==> config.mk <==
export PLATFORM = ihp-sg13g2
export DESIGN_NAME = ps2_host_tx
export DESIGN_NICKNAME = d
export VERILOG_FILES = /design/src/rtl/ps2_pkg.sv /design/src/rtl/ps2_line_sync.sv /design/src/rtl/ps2_host_tx.sv
export SDC_FILE = /design/constraint.sdc
export NUM_CORES = 1
export LEC_CHECK = 0
export BUFFER_PORTS_ARGS = -buffer_cell sg13g2_buf_2
export CAP_MARGIN = 20
export CORE_ASPECT_RATIO = 0.7
export CORE_MARGIN = 35
export CORE_UTILIZATION = 48
export CTS_BUF_LIST = sg13g2_buf_4
export DETAILED_ROUTE_END_ITERATION = 8
export PLACE_DENSITY = 0.71
export SLEW_MARGIN = 20
export SYNTH_ARGS = -nofsm -noshare
export SYNTH_HDL_FRONTEND = slang
export SYNTH_SLANG_ARGS = --single-unit
==> constraint.sdc <==
create_clock -name clk -period 1 [get_ports clk]
set_input_delay 0.1 -clock clk [delete_from_list [all_inputs] [get_ports clk]]
set_output_delay 0.1 -clock clk [all_outputs]
set_load 0.02 [all_outputs]
==> src/rtl/ps2_pkg.sv <==
// Shared PS/2 definitions: host-transmitter state encoding, command bytes and default timing.
package ps2_pkg;

  typedef enum logic [2:0] {
    ST_IDLE,
    ST_INHIBIT,
    ST_RTS,
    ST_SHIFT,
    ST_ACK,
    ST_WAIT_IDLE,
    ST_DONE
  } ps2_tx_state_e;

  localparam logic [7:0] PS2_CMD_SET_LED = 8'hED;
  localparam logic [7:0] PS2_CMD_RESET   = 8'hFF;
  localparam logic [7:0] PS2_CMD_ENABLE  = 8'hF4;
  localparam logic [7:0] PS2_RSP_ACK     = 8'hFA;

  localparam int PS2_CLK_HZ_DEF      = 100_000_000;
  localparam int PS2_INHIBIT_US      = 100;
  localparam int PS2_INHIBIT_CYC_DEF = 10_000;
  localparam int PS2_FILT_CYC_DEF    = 8;
  localparam int PS2_TIMEOUT_CYC_DEF = 1_500_000;

  function automatic int ps2_us_to_cyc(input int clk_hz, input int us);
    return (clk_hz / 1_000_000) * us;
  endfunction

  // PS/2 frames carry odd parity: the parity bit makes the total count of ones odd.
  function automatic logic ps2_odd_parity(input logic [7:0] d);
    return ~^d;
  endfunction

endpackage

==> src/rtl/ps2_line_sync.sv <==
// One PS/2 line: 2-FF synchroniser, stability filter and falling-edge pulse.
// Shareable with the receiver; the filter suppresses slow-edge ringing on the open-drain bus.
module ps2_line_sync
  import ps2_pkg::*;
#(
  parameter int FILT_CYC = PS2_FILT_CYC_DEF
) (
  input  logic clk,
  input  logic rstn,
  input  logic i_line,
  output logic o_level,
  output logic o_fall
);

  localparam int CW = (FILT_CYC > 1) ? $clog2(FILT_CYC) : 1;
  localparam logic [CW-1:0] FILT_LOAD = CW'(FILT_CYC - 1);

  logic          r_s1;
  logic          r_s2;
  logic          r_level;
  logic          r_fall;
  logic [CW-1:0] r_cnt;

  // A new level is accepted only after it has differed from the current one for FILT_CYC cycles.
  always_ff @(posedge clk or negedge rstn) begin
    if (!rstn) begin
      r_s1    <= 1'b1;
      r_s2    <= 1'b1;
      r_level <= 1'b1;
      r_fall  <= 1'b0;
      r_cnt   <= FILT_LOAD;
    end else begin
      r_s1   <= i_line;
      r_s2   <= r_s1;
      r_fall <= 1'b0;
      if (r_s2 == r_level) begin
        r_cnt <= FILT_LOAD;
      end else if (r_cnt == '0) begin
        r_level <= r_s2;
        r_fall  <= ~r_s2;
        r_cnt   <= FILT_LOAD;
      end else begin
        r_cnt <= r_cnt - 1'b1;
      end
    end
  end

  assign o_level = r_level;
  assign o_fall  = r_fall;

endmodule

==> src/rtl/ps2_host_tx.sv <==
// PS/2 host-to-device transmitter: inhibit, request-to-send, device-clocked shift, line ACK check.
// Build option PS2_TX_TIMEOUT_EN adds a watchdog that aborts a stalled transfer with err.
//
//  state      | meaning
//  IDLE       | lines released, tx_ready high
//  INHIBIT    | clock held low; data pulled low in the last cycle
//  RTS        | clock released, start bit (data low) presented, wait for device clock
//  SHIFT      | present data bits, parity, stop on successive device falls
//  ACK        | sample device ACK on the 11th fall
//  WAIT_IDLE  | wait for both lines back high
//  DONE       | one-cycle done pulse with ack_ok / err
module ps2_host_tx
  import ps2_pkg::*;
#(
  parameter int CLK_HZ      = PS2_CLK_HZ_DEF,
  parameter int INHIBIT_CYC = ps2_us_to_cyc(CLK_HZ, PS2_INHIBIT_US),
  parameter int FILT_CYC    = PS2_FILT_CYC_DEF
`ifdef PS2_TX_TIMEOUT_EN
  , parameter int TIMEOUT_CYC = PS2_TIMEOUT_CYC_DEF
`endif
) (
  input  logic       clk,
  input  logic       rstn,
  input  logic       i_tx_valid,
  input  logic [7:0] i_tx_data,
  output logic       o_tx_ready,
  output logic       o_busy,
  output logic       o_done,
  output logic       o_ack_ok,
  output logic       o_err,
  input  logic       i_ps2_clk,
  input  logic       i_ps2_data,
  output logic       o_ps2_clk_oe,
  output logic       o_ps2_data_oe
);

  localparam int TW = (INHIBIT_CYC > 1) ? $clog2(INHIBIT_CYC) : 1;
  localparam logic [TW-1:0] INH_LOAD = TW'(INHIBIT_CYC - 1);

  ps2_tx_state_e r_state, w_state_nxt;
  logic [TW-1:0] r_timer, w_timer_nxt;
  logic [7:0]    r_data, w_data_nxt;
  logic          r_parity, w_parity_nxt;
  logic [3:0]    r_edge_cnt, w_edge_nxt;
  logic          r_ack_ok, w_ack_nxt;
  logic          r_clk_oe, w_clk_oe_nxt;
  logic          r_data_oe, w_data_oe_nxt;
  logic          r_ready_en;
  logic          w_tx_ready;
  logic          w_clk_lvl, w_clk_fall;
  logic          w_data_lvl, w_data_fall;

  ps2_line_sync #(.FILT_CYC(FILT_CYC)) u_clk_sync (
    .clk     (clk),
    .rstn    (rstn),
    .i_line  (i_ps2_clk),
    .o_level (w_clk_lvl),
    .o_fall  (w_clk_fall)
  );

  ps2_line_sync #(.FILT_CYC(FILT_CYC)) u_data_sync (
    .clk     (clk),
    .rstn    (rstn),
    .i_line  (i_ps2_data),
    .o_level (w_data_lvl),
    .o_fall  (w_data_fall)
  );

  assign w_tx_ready = (r_state == ST_IDLE) && r_ready_en;

`ifdef PS2_TX_TIMEOUT_EN
  localparam logic [23:0] WDOG_LOAD = 24'(TIMEOUT_CYC - 1);
  logic [23:0] r_wdog;
  logic        w_in_wdog;

  assign w_in_wdog = (r_state == ST_RTS) || (r_state == ST_SHIFT) ||
                     (r_state == ST_ACK) || (r_state == ST_WAIT_IDLE);

  always_ff @(posedge clk or negedge rstn) begin
    if (!rstn) begin
      r_wdog <= '0;
    end else if (r_state == ST_INHIBIT && r_timer == '0) begin
      r_wdog <= WDOG_LOAD;
    end else if (w_in_wdog && r_wdog != '0) begin
      r_wdog <= r_wdog - 24'd1;
    end
  end
`endif

  always_comb begin
    w_state_nxt   = r_state;
    w_timer_nxt   = r_timer;
    w_data_nxt    = r_data;
    w_parity_nxt  = r_parity;
    w_edge_nxt    = r_edge_cnt;
    w_ack_nxt     = r_ack_ok;
    w_clk_oe_nxt  = r_clk_oe;
    w_data_oe_nxt = r_data_oe;
    case (r_state)
      ST_IDLE: begin
        w_clk_oe_nxt  = 1'b0;
        w_data_oe_nxt = 1'b0;
        if (i_tx_valid && w_tx_ready) begin
          w_data_nxt   = i_tx_data;
          w_parity_nxt = ps2_odd_parity(i_tx_data);
          w_edge_nxt   = 4'd0;
          w_ack_nxt    = 1'b0;
          w_timer_nxt  = INH_LOAD;
          w_clk_oe_nxt = 1'b1;
          w_state_nxt  = ST_INHIBIT;
        end
      end
      ST_INHIBIT: begin
        if (r_timer == '0) begin
          w_clk_oe_nxt = 1'b0;
          w_state_nxt  = ST_RTS;
        end else begin
          w_timer_nxt = r_timer - 1'b1;
          if (r_timer == TW'(1)) w_data_oe_nxt = 1'b1;
        end
      end
      ST_RTS: begin
        if (w_clk_fall) begin
          w_edge_nxt    = 4'd1;
          w_data_oe_nxt = ~r_data[0];
          w_state_nxt   = ST_SHIFT;
        end
      end
      ST_SHIFT: begin
        if (w_clk_fall) begin
          w_edge_nxt = r_edge_cnt + 4'd1;
          if (r_edge_cnt < 4'd8) begin
            w_data_oe_nxt = ~r_data[r_edge_cnt[2:0]];
          end else if (r_edge_cnt == 4'd8) begin
            w_data_oe_nxt = ~r_parity;
          end else begin
            w_data_oe_nxt = 1'b0;
            w_state_nxt   = ST_ACK;
          end
        end
      end
      ST_ACK: begin
        if (w_clk_fall) begin
          w_edge_nxt  = 4'd11;
          w_ack_nxt   = ~w_data_lvl;
          w_state_nxt = ST_WAIT_IDLE;
        end
      end
      ST_WAIT_IDLE: begin
        if (w_clk_lvl && w_data_lvl) w_state_nxt = ST_DONE;
      end
      ST_DONE: begin
        w_clk_oe_nxt  = 1'b0;
        w_data_oe_nxt = 1'b0;
        w_state_nxt   = ST_IDLE;
      end
      default: begin
        w_clk_oe_nxt  = 1'b0;
        w_data_oe_nxt = 1'b0;
        w_state_nxt   = ST_IDLE;
      end
    endcase
`ifdef PS2_TX_TIMEOUT_EN
    if (w_in_wdog && r_wdog == '0) begin
      w_clk_oe_nxt  = 1'b0;
      w_data_oe_nxt = 1'b0;
      w_ack_nxt     = 1'b0;
      w_state_nxt   = ST_DONE;
    end
`endif
  end

  always_ff @(posedge clk or negedge rstn) begin
    if (!rstn) begin
      r_state    <= ST_IDLE;
      r_timer    <= '0;
      r_data     <= '0;
      r_parity   <= 1'b0;
      r_edge_cnt <= '0;
      r_ack_ok   <= 1'b0;
      r_clk_oe   <= 1'b0;
      r_data_oe  <= 1'b0;
      r_ready_en <= 1'b0;
    end else begin
      r_state    <= w_state_nxt;
      r_timer    <= w_timer_nxt;
      r_data     <= w_data_nxt;
      r_parity   <= w_parity_nxt;
      r_edge_cnt <= w_edge_nxt;
      r_ack_ok   <= w_ack_nxt;
      r_clk_oe   <= w_clk_oe_nxt;
      r_data_oe  <= w_data_oe_nxt;
      r_ready_en <= 1'b1;
    end
  end

  // Data-line falls carry no meaning for the host side; only the level is sampled at ACK.
  logic w_unused;
  assign w_unused = w_data_fall;

  assign o_tx_ready    = w_tx_ready;
  assign o_busy        = (r_state != ST_IDLE) && (r_state != ST_DONE);
  assign o_done        = (r_state == ST_DONE);
  assign o_ack_ok      = (r_state == ST_DONE) && r_ack_ok;
  assign o_err         = (r_state == ST_DONE) && !r_ack_ok;
  assign o_ps2_clk_oe  = r_clk_oe;
  assign o_ps2_data_oe = r_data_oe;

endmodule
==> flow_summary.html, run 1 <==
<table>
<tr><th>Metric</th><th>Value</th></tr>
<tr><th colspan="2">Status</th></tr>
<tr><td>Status</td><td>complete, but fails checks</td></tr>
<tr><td>Failing checks</td><td>setup timing</td></tr>
<tr><th colspan="2">Detailed routing</th></tr>
<tr><td>Post-detailed-route count of antenna-violating nets</td><td>0</td></tr>
<tr><td>Number of violations reported at the end of detailed-routing iteration 0</td><td>between 100 and 150</td></tr>
<tr><td>Routed wire length per instance</td><td>24.6 um</td></tr>
<tr><td>Via-to-Cell Ratio</td><td>around 6</td></tr>
<tr><td>First-pass iteration count of the detailed router</td><td>4</td></tr>
<tr><td>Drt drc</td><td>0</td></tr>
<tr><td>Sum of routed wire length over all layers</td><td>roughly 9.2 mm</td></tr>
<tr><td>DR vias</td><td>around 2200</td></tr>
<tr><th colspan="2">STA</th></tr>
<tr><td>Max-fanout violation count</td><td>0</td></tr>
<tr><td>Largest clock skew in the final design</td><td>~0.0088 ns</td></tr>
<tr><td>Hold violation total from the final report</td><td>0</td></tr>
<tr><td>Minimum period implied by the final worst setup slack</td><td>1.13 ns</td></tr>
<tr><td>Total Negative Setup Slacks</td><td>-1.44 ns</td></tr>
<tr><td>Final worst path period share</td><td>1.13</td></tr>
<tr><td>Final max-slew violation count</td><td>0</td></tr>
<tr><td>Number of setup violations in the final report</td><td>18</td></tr>
<tr><td>Max Freq</td><td>slightly below 900 MHz</td></tr>
<tr><td>Max_slew headroom</td><td>0.901</td></tr>
<tr><td>Worst setup slack after layout</td><td>-0.129 ns</td></tr>
<tr><td>Slew of the pin with the lowest slew margin</td><td>0.249 ns</td></tr>
<tr><td>Setup repair after global routing missed its margin</td><td>yes</td></tr>
<tr><th colspan="2">Power</th></tr>
<tr><td>Switching Power</td><td>approximately 0.00063 W</td></tr>
<tr><td>Sw Ratio</td><td>0.168</td></tr>
<tr><td>Total power per unit cell area</td><td>651 nW/um^2</td></tr>
<tr><td>Portion of total power attributed to sequential cells</td><td>0.726</td></tr>
<tr><td>Internal portion of total power</td><td>about 0.0031 W</td></tr>
<tr><td>Part of the total power dissipated in combinational logic</td><td>0.059</td></tr>
<tr><td>IR Drop Worst-Case VDD</td><td>7.04 mV</td></tr>
<tr><td>Power share of the clock group</td><td>0.216</td></tr>
<tr><td>Static power due to leakage</td><td>214 nW</td></tr>
<tr><th colspan="2">Cells and area</th></tr>
<tr><td>Most frequent cells in the layout</td><td>59 x buf_1, 39 x buf_2, 39 x dfrbpq_1</td></tr>
<tr><td>Final Core Density</td><td>0.669</td></tr>
<tr><td>Most frequent standard cell in the layout excluding fill and tap cells</td><td>buf_1</td></tr>
<tr><td>Post-layout instance area</td><td>between 5000 and 6000 sq um</td></tr>
<tr><td>Fraction of layout instances using a drive strength above 1</td><td>0.267</td></tr>
<tr><td>Synthesis-to-layout area growth</td><td>31.2%</td></tr>
<tr><td>Number of nets in the layout</td><td>approximately 380</td></tr>
<tr><td>Ant diodes</td><td>0</td></tr>
<tr><th colspan="2">Place</th></tr>
<tr><td>Count of buffers from port buffering</td><td>19</td></tr>
<tr><td>HPWL reported at the end of detailed placement</td><td>approximately 6.6 mm</td></tr>
<tr><td>Gp weighted congestion</td><td>approximately 0.48</td></tr>
<tr><td>Total placed instance area</td><td>slightly above 5000 sq um</td></tr>
<tr><th colspan="2">Setup path</th></tr>
<tr><td>CP startpoint kind</td><td>flop</td></tr>
<tr><td>R2r startpoint</td><td>r_timer[6]</td></tr>
<tr><td>Critical Path Sink Type</td><td>flop</td></tr>
<tr><td>Critical path peak fanout</td><td>5</td></tr>
<tr><td>Worst setup path startpoint</td><td>r_timer[6]</td></tr>
<tr><td>Worst EP arrival</td><td>1.25 ns</td></tr>
<tr><td>Endpoint required time on the critical path</td><td>1.12 ns</td></tr>
<tr><td>Startpoint-to-endpoint class of the critical path</td><td>reg -&gt; reg</td></tr>
<tr><th colspan="2">Clocking</th></tr>
<tr><td>Clock Latency Late Sink</td><td>0.24 ns</td></tr>
<tr><td>Max Buffers Root-to-Sink</td><td>2</td></tr>
<tr><td>Sink Count</td><td>47</td></tr>
<tr><td>Number of H-tree branching levels</td><td>3</td></tr>
<tr><td>Clock tree from TritonCTS</td><td>done</td></tr>
<tr><td>Clock-pin transition on the worst setup and hold timing paths</td><td>about 0.050 ns</td></tr>
<tr><td>Root Buffer Master</td><td>buf_4</td></tr>
<tr><td>CTS Buf Count</td><td>9</td></tr>
<tr><th colspan="2">Global route</th></tr>
<tr><td>Wire length of the first global-routing pass</td><td>between 10 and 15 mm</td></tr>
<tr><td>Residual overflow from global routing</td><td>0</td></tr>
<tr><td>Total GRT Usage</td><td>0.0427</td></tr>
<tr><td>Initial antenna violation count</td><td>0</td></tr>
<tr><td>Vias in the first global route</td><td>2219</td></tr>
<tr><td>Pin count of the biggest net entering global routing</td><td>9</td></tr>
<tr><th colspan="2">Flow run</th></tr>
<tr><td># Max-Cap Violations</td><td>0</td></tr>
<tr><th colspan="2">Yosys</th></tr>
<tr><td>Most common flop cell mapped by yosys</td><td>dfrbpq_1</td></tr>
<tr><td>Cell count after synthesis</td><td>around 250</td></tr>
<tr><td>Sequential area share after synthesis</td><td>0.525</td></tr>
<tr><td>Register bit total from synthesis</td><td>between 40 and 50</td></tr>
<tr><td>Post-synthesis net count</td><td>between 200 and 300</td></tr>
<tr><td>Avg Cell Area, Syn</td><td>around 17 sq um</td></tr>
<tr><td>Ranking of synthesized cells by area</td><td>dfrbpq_1 53%, o21ai_1 5.8%, mux2_1 4.6%</td></tr>
<tr><td>Area share of the largest cell type after synthesis</td><td>0.525</td></tr>
<tr><td>Synthesized area</td><td>about 4400 sq um</td></tr>
<tr><td>Post-synth cell types</td><td>33</td></tr>
<tr><td>Largest area contributor in the netlist</td><td>dfrbpq_1</td></tr>
<tr><td>Warnings, synthesis</td><td>1</td></tr>
<tr><th colspan="2">Die</th></tr>
<tr><td>Height of the die</td><td>~150 um</td></tr>
<tr><td>Num rows</td><td>20</td></tr>
<tr><td>Number of well taps</td><td>0</td></tr>
<tr><td>Die Span X</td><td>roughly 180 um</td></tr>
<tr><td>Die area</td><td>27600 sq um</td></tr>
<tr><td>Area inside the core boundary</td><td>about 8600 sq um</td></tr>
<tr><td>Effective utilization at floorplan</td><td>0.510</td></tr>
<tr><td>Number of top-level pins</td><td>20</td></tr>
<tr><th colspan="2">Min path</th></tr>
<tr><td>Worst Min Path Start</td><td>i_tx_data[6]</td></tr>
<tr><td>Kind of path behind the tightest hold check</td><td>in -&gt; reg</td></tr>
</table>
metrics by stage:
stage	worst slack, ns	total power (W)	std cells	hold slack, ns
floorplan	-0.0108	0.00287	251	0.151
global route	-0.176	0.00385	374	0.0345
detailed placement	-0.104	0.00297	334	0.184
CTS	-0.0824	0.00375	366	0.0559
finish	-0.129	0.00374	374	0.0609
global placement	-0.0767	0.00296	334	0.185
critical path, cell delays in order (launching register included):
cell,delay [ns]
dfrbpq_2,0.20
nor4_2,0.25
nand2_2,0.09
o21ai_1,0.11
buf_2,0.14
buf_1,0.09
nand2_2,0.05
o21ai_1,0.08
power by group through the flow:
stage | sequential (W) | clock [W] | combinational (W)
CTS | 0.00272 | 0.000809 | 0.000223
floorplan | 0.00273 | 0 | 0.000140
finish | 0.00272 | 0.000807 | 0.000220
global placement | 0.00275 | 0 | 0.000211
global route | 0.00273 | 0.000872 | 0.000253
detailed placement | 0.00275 | 0 | 0.000220
cells by family after synthesis:
family / share of synthesized area
AO/OA/AOI/OAI: 0.112
XOR/XNOR: 0.0530
buffers and inverters: 0.0348
flip-flops: 0.525
multiplexers: 0.0629
other: 0.00166
AND/OR/NAND/NOR: 0.211
cell type report:
cell class,instances,area (sq um)
inverters,18,107
clock buffers,9,131
clock inverters,7,38.1
multi-input cells,178,2020
tie cells,1,7.26
flip-flops and latches,47,2320
repair buffers,114,1140
fillers,436,2850
cells in the mapped netlist, types with 4 or more instances:
master / number
inv_1: 18
a21o_1: 4
nand3_1: 16
nor2_1: 17
nand2b_1: 6
mux2_1: 11
a21oi_1: 9
nand2_1: 22
nor4_1: 5
a22oi_1: 7
nor3_1: 7
buf_1: 5
xnor2_1: 13
dfrbpq_1: 47
o21ai_1: 28
nand4_1: 4
registers in the layout, summed over array words and instances (netlist names), 3 cells and up:
signal	cells
r_edge_cnt	4
r_state	3
u_clk_sync.r_cnt	3
u_data_sync.r_cnt	3
r_timer	14
r_data	8
final timing paths:
| check | endpoint | slack (ns) | cells past startpoint |
|---|---|---|---|
| worst max-delay path | r_state[1] | -0.13 | 7 |
| worst min-delay path | r_data[6] | 0.06 | 2 |
| worst max register to register | r_state[1] | -0.13 | 7 |
| worst min register to register | u_clk_sync.r_s2 | 0.20 | 0 |
| max in group asynchronous | r_timer[0] | 0.60 | 2 |
| min in group asynchronous | r_data[3] | 0.09 | 1 |
routing by layer:
layer / vias up / routed length (um) / GRT usage / share of wire
Metal4: 0 / 240 / 0 / 0.026
Metal5: - / 0 / 0 / 0
Metal1: 1159 / - / - / -
Metal2: 1023 / 4890 / 0.103 / 0.53
Metal3: 53 / 4070 / 0.0714 / 0.44
repair_timing:
item | 4_1_cts | 5_1_grt
endpoints found under the hold margin | 2 | 0
setup endpoints to repair | 24 | 28
hold buffers | 2 | 0
pin swaps | 31 | 29
gates resized for setup | 40 | 22
setup buffers | 15 | 11
cloned | 0 | 0
Note: power is estimated with default switching activity, not from simulation.
==> inputs of run 2 (changes only) <==
- ABC_AREA: default -> 1
- CTS_CLUSTER_SIZE: default -> 5
- GPL_TIMING_DRIVEN: default -> 0
- PLACE_DENSITY: 0.71 -> 0.7
==> run 2 against run 1 <==
The run still ends with setup timing unresolved. Critical path depth up 2. Synthesized cell count up 22%. Global-route usage is 0.059 points higher. Maximum frequency fell by 2.5%. Non-clock buffer count is 29 lower. Combinational power increased to 16 times the previous value. Die area up 1.9%.
==> flow_summary.html, run 2 <==
<table>
<tr><th>Metric</th><th>Value</th></tr>
<tr><th colspan="2">Yosys</th></tr>
<tr><td>Cell count after synthesis</td><td>~300</td></tr>
<tr><td>Post-synth cell types</td><td>27</td></tr>
<tr><td>Avg Cell Area, Syn</td><td>14.8 sq um</td></tr>
<tr><td>Sequential area share after synthesis</td><td>0.508</td></tr>
<tr><td>Synthesized area</td><td>4530 sq um</td></tr>
<tr><td>Largest area contributor in the netlist</td><td>dfrbpq_1</td></tr>
<tr><td>Register bit total from synthesis</td><td>between 40 and 50</td></tr>
<tr><td>Most common flop cell mapped by yosys</td><td>dfrbpq_1</td></tr>
<tr><td>Post-synth top cells</td><td>70 x nand2_1, 47 x dfrbpq_1, 35 x inv_1</td></tr>
<tr><td>Post-synthesis net count</td><td>319</td></tr>
<tr><td>Ranking of synthesized cells by area</td><td>dfrbpq_1 51%, nand2_1 11%, nand3_1 6.8%</td></tr>
<tr><td>Cell with the most instances after synthesis</td><td>nand2_1</td></tr>
<tr><td>Warnings, synthesis</td><td>1</td></tr>
<tr><td>Area share of the largest cell type after synthesis</td><td>0.508</td></tr>
<tr><th colspan="2">Global route</th></tr>
<tr><td>Total GRT Usage</td><td>0.0433</td></tr>
<tr><td>Residual overflow from global routing</td><td>0</td></tr>
<tr><td>Initial antenna violation count</td><td>0</td></tr>
<tr><td>Vias in the first global route</td><td>approximately 2400</td></tr>
<tr><td>Wire length of the first global-routing pass</td><td>between 10 and 15 mm</td></tr>
<tr><td>Pin count of the biggest net entering global routing</td><td>9</td></tr>
<tr><th colspan="2">STA</th></tr>
<tr><td>Max Freq</td><td>around 860 MHz</td></tr>
<tr><td>Number of setup violations in the final report</td><td>33</td></tr>
<tr><td>Largest clock skew in the final design</td><td>0.0102 ns</td></tr>
<tr><td>Slew of the pin with the lowest slew margin</td><td>0.247 ns</td></tr>
<tr><td>Worst setup slack after layout</td><td>-0.159 ns</td></tr>
<tr><td>Minimum period implied by the final worst setup slack</td><td>~1.2 ns</td></tr>
<tr><td>Total Negative Setup Slacks</td><td>-3.48 ns</td></tr>
<tr><td>Max-fanout violation count</td><td>0</td></tr>
<tr><td>Final max-slew violation count</td><td>0</td></tr>
<tr><td>Final worst path period share</td><td>1.16</td></tr>
<tr><td>Max_slew headroom</td><td>0.902</td></tr>
<tr><td>Setup repair after global routing missed its margin</td><td>yes</td></tr>
<tr><td>Hold violation total from the final report</td><td>0</td></tr>
<tr><th colspan="2">Detailed routing</th></tr>
<tr><td>First-pass iteration count of the detailed router</td><td>4</td></tr>
<tr><td>Via-to-Cell Ratio</td><td>approximately 5.8</td></tr>
<tr><td>Drt drc</td><td>0</td></tr>
<tr><td>DR vias</td><td>2313</td></tr>
<tr><td>Post-detailed-route count of antenna-violating nets</td><td>0</td></tr>
<tr><td>Number of violations reported at the end of detailed-routing iteration 0</td><td>119</td></tr>
<tr><td>Sum of routed wire length over all layers</td><td>9.39 mm</td></tr>
<tr><td>Routed wire length per instance</td><td>~23 um</td></tr>
<tr><th colspan="2">Die</th></tr>
<tr><td>Die area</td><td>28200 sq um</td></tr>
<tr><td>Area inside the core boundary</td><td>~8700 sq um</td></tr>
<tr><td>Num rows</td><td>20</td></tr>
<tr><td>Effective utilization at floorplan</td><td>0.518</td></tr>
<tr><td>Height of the die</td><td>151 um</td></tr>
<tr><td>Die Span X</td><td>~190 um</td></tr>
<tr><td>Number of top-level pins</td><td>20</td></tr>
<tr><td>Number of well taps</td><td>0</td></tr>
<tr><th colspan="2">Setup path</th></tr>
<tr><td>Worst EP arrival</td><td>about 1.3 ns</td></tr>
<tr><td>Biggest cell delay along the critical path</td><td>between 0.2 and 0.25 ns</td></tr>
<tr><td>Crit-path slowest cell</td><td>dfrbpq_1</td></tr>
<tr><td>Cell-by-cell listing of the critical path</td><td>nor2_2 -&gt; nand2_2 -&gt; nor2_2 -&gt; nand3_1 -&gt; nand2_2 -&gt; nand3_1 -&gt; buf_8 -&gt; nand2_1 -&gt; nand2_1</td></tr>
<tr><td>Endpoint required time on the critical path</td><td>1.13 ns</td></tr>
<tr><td>Startpoint-to-endpoint class of the critical path</td><td>reg -&gt; reg</td></tr>
<tr><td>Critical Path Sink Type</td><td>flop</td></tr>
<tr><td>CP startpoint kind</td><td>flop</td></tr>
<tr><td>Cell family with the largest share of critical-path delay</td><td>simple AND/OR/NAND/NOR gates</td></tr>
<tr><td>Critical path peak fanout</td><td>8</td></tr>
<tr><td>Worst path buffer plus inverter count</td><td>1</td></tr>
<tr><th colspan="2">Place</th></tr>
<tr><td>HPWL reported at the end of detailed placement</td><td>between 6 and 7 mm</td></tr>
<tr><td>Count of buffers from port buffering</td><td>19</td></tr>
<tr><td>Worst setup slack after placement</td><td>-0.663 ns</td></tr>
<tr><td>Gp weighted congestion</td><td>0.488</td></tr>
<tr><th colspan="2">Status</th></tr>
<tr><td>Status</td><td>complete, but fails checks</td></tr>
<tr><td>Failing checks</td><td>setup timing</td></tr>
<tr><th colspan="2">Clocking</th></tr>
<tr><td>Sink Count</td><td>47</td></tr>
<tr><td>CTS Buf Count</td><td>9</td></tr>
<tr><td>Root Buffer Master</td><td>buf_4</td></tr>
<tr><td>Max Buffers Root-to-Sink</td><td>2</td></tr>
<tr><td>Number of H-tree branching levels</td><td>3</td></tr>
<tr><td>Clock tree from TritonCTS</td><td>done</td></tr>
<tr><td>Clock-pin transition on the worst setup and hold timing paths</td><td>0.05 ns</td></tr>
<tr><td>Clock Latency Late Sink</td><td>roughly 0.24 ns</td></tr>
<tr><th colspan="2">Cells and area</th></tr>
<tr><td>Register name with the most flops</td><td>r_timer</td></tr>
<tr><td>Fraction of layout instances using a drive strength above 1</td><td>0.274</td></tr>
<tr><td>Leading registers by flop count</td><td>r_timer (14), r_data (8), r_edge_cnt (4)</td></tr>
<tr><td>Number of nets in the layout</td><td>about 410</td></tr>
<tr><td>Ant diodes</td><td>0</td></tr>
<tr><td>Number of flip-flops under the largest register name</td><td>14</td></tr>
<tr><td>Most frequent cells in the layout</td><td>53 x nand2_1, 41 x buf_1, 39 x dfrbpq_1</td></tr>
<tr><td>Synthesis-to-layout area growth</td><td>30.7%</td></tr>
<tr><td>Most frequent standard cell in the layout excluding fill and tap cells</td><td>nand2_1</td></tr>
<tr><th colspan="2">Min path</th></tr>
<tr><td>Kind of path behind the tightest hold check</td><td>in -&gt; reg</td></tr>
<tr><th colspan="2">Power</th></tr>
<tr><td>Total power per unit cell area</td><td>about 1400 nW/um^2</td></tr>
<tr><td>IR Drop Worst-Case VDD</td><td>18.1 mV</td></tr>
<tr><td>Static power due to leakage</td><td>224 nW</td></tr>
<tr><th colspan="2">Flow run</th></tr>
<tr><td># Max-Cap Violations</td><td>0</td></tr>
</table>
==> run 2: cell types whose count changed in the layout (fill, tap and decap cells not counted), moves of 6 or more <==
cell / before / now
nand2_2: 7 / 19
a22oi_1: 7 / 1
nor2_2: 5 / 15
inv_1: 22 / 38
nand3_1: 16 / 34
buf_1: 59 / 41
nand2_1: 16 / 53
buf_2: 39 / 21
o21ai_1: 28 / 16
==> run 2: metrics by stage <==
stage	power (W)	hold slack, ns	instance area, sq um	cells	util
6_report	0.00819	0.0615	5930	401	0.678
5_1_grt	0.00864	0.0362	5930	401	0.678
4_1_cts	0.00759	0.0484	5610	393	0.641
3_5_place_dp	0.00610	0.185	4850	339	0.554
3_3_place_gp	0.00599	0.184	4740	325	0.543
2_1_floorplan	0.00546	0.151	4570	306	-
==> run 2: per-layer routing <==
| metal | vias up | wire, um | part of all wire | track usage |
|---|---|---|---|---|
| Metal5 | - | 0 | 0 | 0 |
| Metal4 | 0 | 322 | 0.034 | 0 |
| Metal3 | 58 | 4280 | 0.46 | 0.0758 |
| Metal2 | 1048 | 4780 | 0.51 | 0.0992 |
| Metal1 | 1207 | - | - | - |
==> run 2: layout make-up <==
cell class,count,area (sq um)
Buffer,4,116
Clock inverter,7,38.1
Fill cell,408,2820
Sequential cell,47,2320
Clock buffer,9,131
Timing Repair Buffer,81,987
Multi-Input combinational cell,215,2090
Tie cell,1,7.26
Inverter,37,238
==> run 2: worst paths after layout <==
check                                  from                to  slack (ns)  cells past startpoint
min                            i_tx_data[4]         r_data[4]        0.06                      3
max in group asynchronous              rstn      o_ps2_clk_oe        0.26                      4
min in group asynchronous              rstn        r_timer[2]        0.20                      2
min reg2reg                u_data_sync.r_s1  u_data_sync.r_s2        0.20                      0
max reg2reg                      r_timer[4]        r_timer[3]       -0.16                      9
max                              r_timer[4]        r_timer[3]       -0.16                      9
==> run 2: worst min-delay path, cell delays in order <==
cell     delay [ns]
buf_2          0.07
nor2_2         0.06
a21oi_2        0.03
==> run 2: cells by family (layout without fill, tap and decap cells) <==
logic type      count (synthesis)  count (layout)  synth area share
simple gates                  163             163             0.292
mux                             7               7            0.0280
buf+inv                        43             138            0.0636
compound gates                 32              32            0.0656
other cells                     1               1           0.00160
xor+xnor                       13              13            0.0416
flops                          47              47             0.508
==> run 2: power by group <==
| group | switching [W] | total [W] | internal (W) |
|---|---|---|---|
| clock network | 0.000433 | 0.000785 | 0.000353 |
| logic | 0.00179 | 0.00351 | 0.00172 |
| registers | 0.000364 | 0.00389 | 0.00353 |
| total | 0.00258 | 0.00819 | 0.00560 |
==> run 2: repair_timing <==
item                       CTS  global route
gates cloned                 0             0
setup buffers               38            12
setup endpoints to repair   37            36
hold endpoints to repair     2             0
resized for setup           48            42
hold buffers                 2             0
pin swaps                   18            21
==> inputs of run 3 (changes only) <==
- CELL_PAD_IN_SITES_DETAIL_PLACEMENT: default -> 1
- CELL_PAD_IN_SITES_GLOBAL_PLACEMENT: default -> 2
- CORE_UTILIZATION: 48 -> 36
- PLACE_DENSITY: 0.7 -> default
- PLACE_DENSITY_LB_ADDON: default -> 0.1
==> run 3 against run 2 <==
Final cell count up 2.0%. The run still ends with setup timing unresolved. Sequential cell count is the same. Sequential share of layout area fell by 0.33 points. Non-clock buffer count grew 8. Worst setup slack lost 0.097 ns. Register-to-register slack got worse by 0.097 ns. Wire length rose by 9.7%. Core utilization decreased by 19 points.
==> flow_summary.html, run 3 (synthesis results as in run 2) <==
<table>
<tr><th>Metric</th><th>Value</th></tr>
<tr><th colspan="2">Clocking</th></tr>
<tr><td>Clock tree from TritonCTS</td><td>done</td></tr>
<tr><td>Number of H-tree branching levels</td><td>3</td></tr>
<tr><td>Max Buffers Root-to-Sink</td><td>2</td></tr>
<tr><td>Clock Latency Late Sink</td><td>approximately 0.25 ns</td></tr>
<tr><td>Root Buffer Master</td><td>buf_4</td></tr>
<tr><td>CTS Buf Count</td><td>9</td></tr>
<tr><td>Clock-pin transition on the worst setup and hold timing paths</td><td>approximately 0.05 ns</td></tr>
<tr><td>Sink Count</td><td>47</td></tr>
<tr><th colspan="2">Place</th></tr>
<tr><td>Count of buffers from port buffering</td><td>19</td></tr>
<tr><td>Worst setup slack after placement</td><td>-0.781 ns</td></tr>
<tr><td>Gp weighted congestion</td><td>~0.47</td></tr>
<tr><td>HPWL reported at the end of detailed placement</td><td>7.15 mm</td></tr>
<tr><th colspan="2">Cells and area</th></tr>
<tr><td>Number of flip-flops under the largest register name</td><td>14</td></tr>
<tr><td>Fill cell count</td><td>between 800 and 900</td></tr>
<tr><td>Synthesis-to-layout area growth</td><td>31.7%</td></tr>
<tr><td>Footprint of the flip-flops and latches</td><td>around 2300 sq um</td></tr>
<tr><td>Register name with the most flops</td><td>r_timer</td></tr>
<tr><td>Number of nets in the layout</td><td>between 400 and 500</td></tr>
<tr><td>Multi-input gate area in the final layout</td><td>2050 sq um</td></tr>
<tr><td>Most frequent standard cell in the layout excluding fill and tap cells</td><td>nand2_1</td></tr>
<tr><td>Most frequent cells in the layout</td><td>60 x nand2_1, 47 x buf_1, 40 x dfrbpq_1</td></tr>
<tr><td>Fraction of layout instances using a drive strength above 1</td><td>0.249</td></tr>
<tr><td>Ant diodes</td><td>0</td></tr>
<tr><td>Leading registers by flop count</td><td>r_timer (14), r_data (8), r_edge_cnt (4)</td></tr>
<tr><th colspan="2">STA</th></tr>
<tr><td>Final worst path period share</td><td>1.26</td></tr>
<tr><td>Hold violation total from the final report</td><td>0</td></tr>
<tr><td>Max-fanout violation count</td><td>0</td></tr>
<tr><td>Max_slew headroom</td><td>0.900</td></tr>
<tr><td>Minimum period implied by the final worst setup slack</td><td>around 1.3 ns</td></tr>
<tr><td>Number of setup violations in the final report</td><td>33</td></tr>
<tr><td>Final max-slew violation count</td><td>0</td></tr>
<tr><td>Max Freq</td><td>~800 MHz</td></tr>
<tr><td>Total Negative Setup Slacks</td><td>-4.98 ns</td></tr>
<tr><td>Worst setup slack after layout</td><td>-0.256 ns</td></tr>
<tr><td>Setup repair after global routing missed its margin</td><td>yes</td></tr>
<tr><td>Largest clock skew in the final design</td><td>between 0.009 and 0.01 ns</td></tr>
<tr><td>Slew of the pin with the lowest slew margin</td><td>about 0.25 ns</td></tr>
<tr><th colspan="2">Detailed routing</th></tr>
<tr><td>Drt drc</td><td>0</td></tr>
<tr><td>First-pass iteration count of the detailed router</td><td>4</td></tr>
<tr><td>DR vias</td><td>roughly 2300</td></tr>
<tr><td>Sum of routed wire length over all layers</td><td>around 10 mm</td></tr>
<tr><td>Via-to-Cell Ratio</td><td>5.56</td></tr>
<tr><td>Number of violations reported at the end of detailed-routing iteration 0</td><td>75</td></tr>
<tr><td>Routed wire length per instance</td><td>~25 um</td></tr>
<tr><td>Post-detailed-route count of antenna-violating nets</td><td>0</td></tr>
<tr><th colspan="2">Flow run</th></tr>
<tr><td># Max-Cap Violations</td><td>0</td></tr>
<tr><th colspan="2">Global route</th></tr>
<tr><td>Total GRT Usage</td><td>0.0421</td></tr>
<tr><td>Wire length of the first global-routing pass</td><td>15.9 mm</td></tr>
<tr><td>Initial antenna violation count</td><td>0</td></tr>
<tr><td>Pin count of the biggest net entering global routing</td><td>9</td></tr>
<tr><td>Vias in the first global route</td><td>approximately 2500</td></tr>
<tr><td>Residual overflow from global routing</td><td>0</td></tr>
<tr><th colspan="2">Die</th></tr>
<tr><td>Die Span X</td><td>just over 200 um</td></tr>
<tr><td>Number of well taps</td><td>0</td></tr>
<tr><td>Die area</td><td>about 33000 sq um</td></tr>
<tr><td>Number of top-level pins</td><td>20</td></tr>
<tr><td>Height of the die</td><td>164 um</td></tr>
<tr><td>Effective utilization at floorplan</td><td>0.373</td></tr>
<tr><td>Num rows</td><td>24</td></tr>
<tr><td>Area inside the core boundary</td><td>between 10000 and 15000 sq um</td></tr>
<tr><th colspan="2">Setup path</th></tr>
<tr><td>Endpoint required time on the critical path</td><td>approximately 1.1 ns</td></tr>
<tr><td>Worst EP arrival</td><td>around 1.4 ns</td></tr>
<tr><td>Startpoint-to-endpoint class of the critical path</td><td>reg -&gt; reg</td></tr>
<tr><td>Critical path peak fanout</td><td>8</td></tr>
<tr><td>CP startpoint kind</td><td>flop</td></tr>
<tr><td>Critical Path Sink Type</td><td>flop</td></tr>
<tr><th colspan="2">Min path</th></tr>
<tr><td>Kind of path behind the tightest hold check</td><td>in -&gt; reg</td></tr>
<tr><th colspan="2">Status</th></tr>
<tr><td>Failing checks</td><td>setup timing</td></tr>
<tr><td>Status</td><td>complete, but fails checks</td></tr>
<tr><th colspan="2">Power</th></tr>
<tr><td>IR Drop Worst-Case VDD</td><td>10.9 mV</td></tr>
<tr><td>Power consumption</td><td>approximately 0.008 W</td></tr>
<tr><td>Total power per unit cell area</td><td>1370 nW/um^2</td></tr>
<tr><td>Static power due to leakage</td><td>385 nW</td></tr>
</table>
-- run 3: final timing paths --
check | depth (start not counted) | to | from | slack [ns]
worst min-delay path | 3 | r_data[0] | i_tx_data[0] | 0.04
worst max-delay path | 10 | r_timer[1] | r_timer[1] | -0.26
max in group asynchronous | 4 | u_data_sync.r_cnt[0] | rstn | 0.27
worst min register to register | 0 | u_data_sync.r_s2 | u_data_sync.r_s1 | 0.20
worst max register to register | 10 | r_timer[1] | r_timer[1] | -0.26
min in group asynchronous | 3 | r_timer[12] | rstn | 0.35
-- run 3: area by class of cell --
| cell class | count | share of cell area |
|---|---|---|
| timing repair buffer | 90 | 0.191 |
| multi-input combinational | 215 | 0.344 |
| sequential | 47 | 0.388 |
| buffer | 3 | 0.00760 |
| clock buffer | 9 | 0.0219 |
| clock inverter | 7 | 0.00638 |
| inverter | 37 | 0.0398 |
| tie | 1 | 0.00122 |
-- run 3: repair_timing --
action                     CTS  global route
setup endpoints to repair   37            34
pin swaps                   17            16
hold endpoints to repair     2             0
resized for setup           42            40
setup buffers               43            25
hold buffers                 2             0
-- run 3: report_power, final --
group	switching [W]	internal, W
registers	0.000343	0.00353
logic	0.00176	0.00173
clock network	0.000467	0.000353
total	0.00257	0.00561
-- run 3: critical path: stages, from the launching register on --
cell and delay [ns]:
dfrbpq_2 0.19, nor2_2 0.07, nand3_1 0.12, buf_2 0.11, nor2_2 0.07, nand3_1 0.14, nand2_2 0.10, nand3_1 0.11
buf_4 0.13, nand2_1 0.04, nand2_1 0.05
-- run 3: per-stage QoR --
step | instances | area (sq um) | hold slack (ns) | utilization
6_report | 409 | 5970 | 0.0381 | 0.491
3_3_place_gp | 325 | 4740 | 0.184 | 0.391
5_1_grt | 409 | 5970 | 0.0173 | 0.491
3_5_place_dp | 339 | 4850 | 0.187 | 0.399
2_1_floorplan | 306 | 4570 | 0.151 | -
4_1_cts | 394 | 5580 | 0.0274 | 0.459
-- run 3: per-layer routing --
layer / up-vias / GRT usage / routed length (um)
Metal5: - / 0 / 0
Metal3: 8 / 0.0783 / 5180
Metal2: 1043 / 0.0914 / 5080
Metal4: 0 / 0 / 37
Metal1: 1222 / - / -
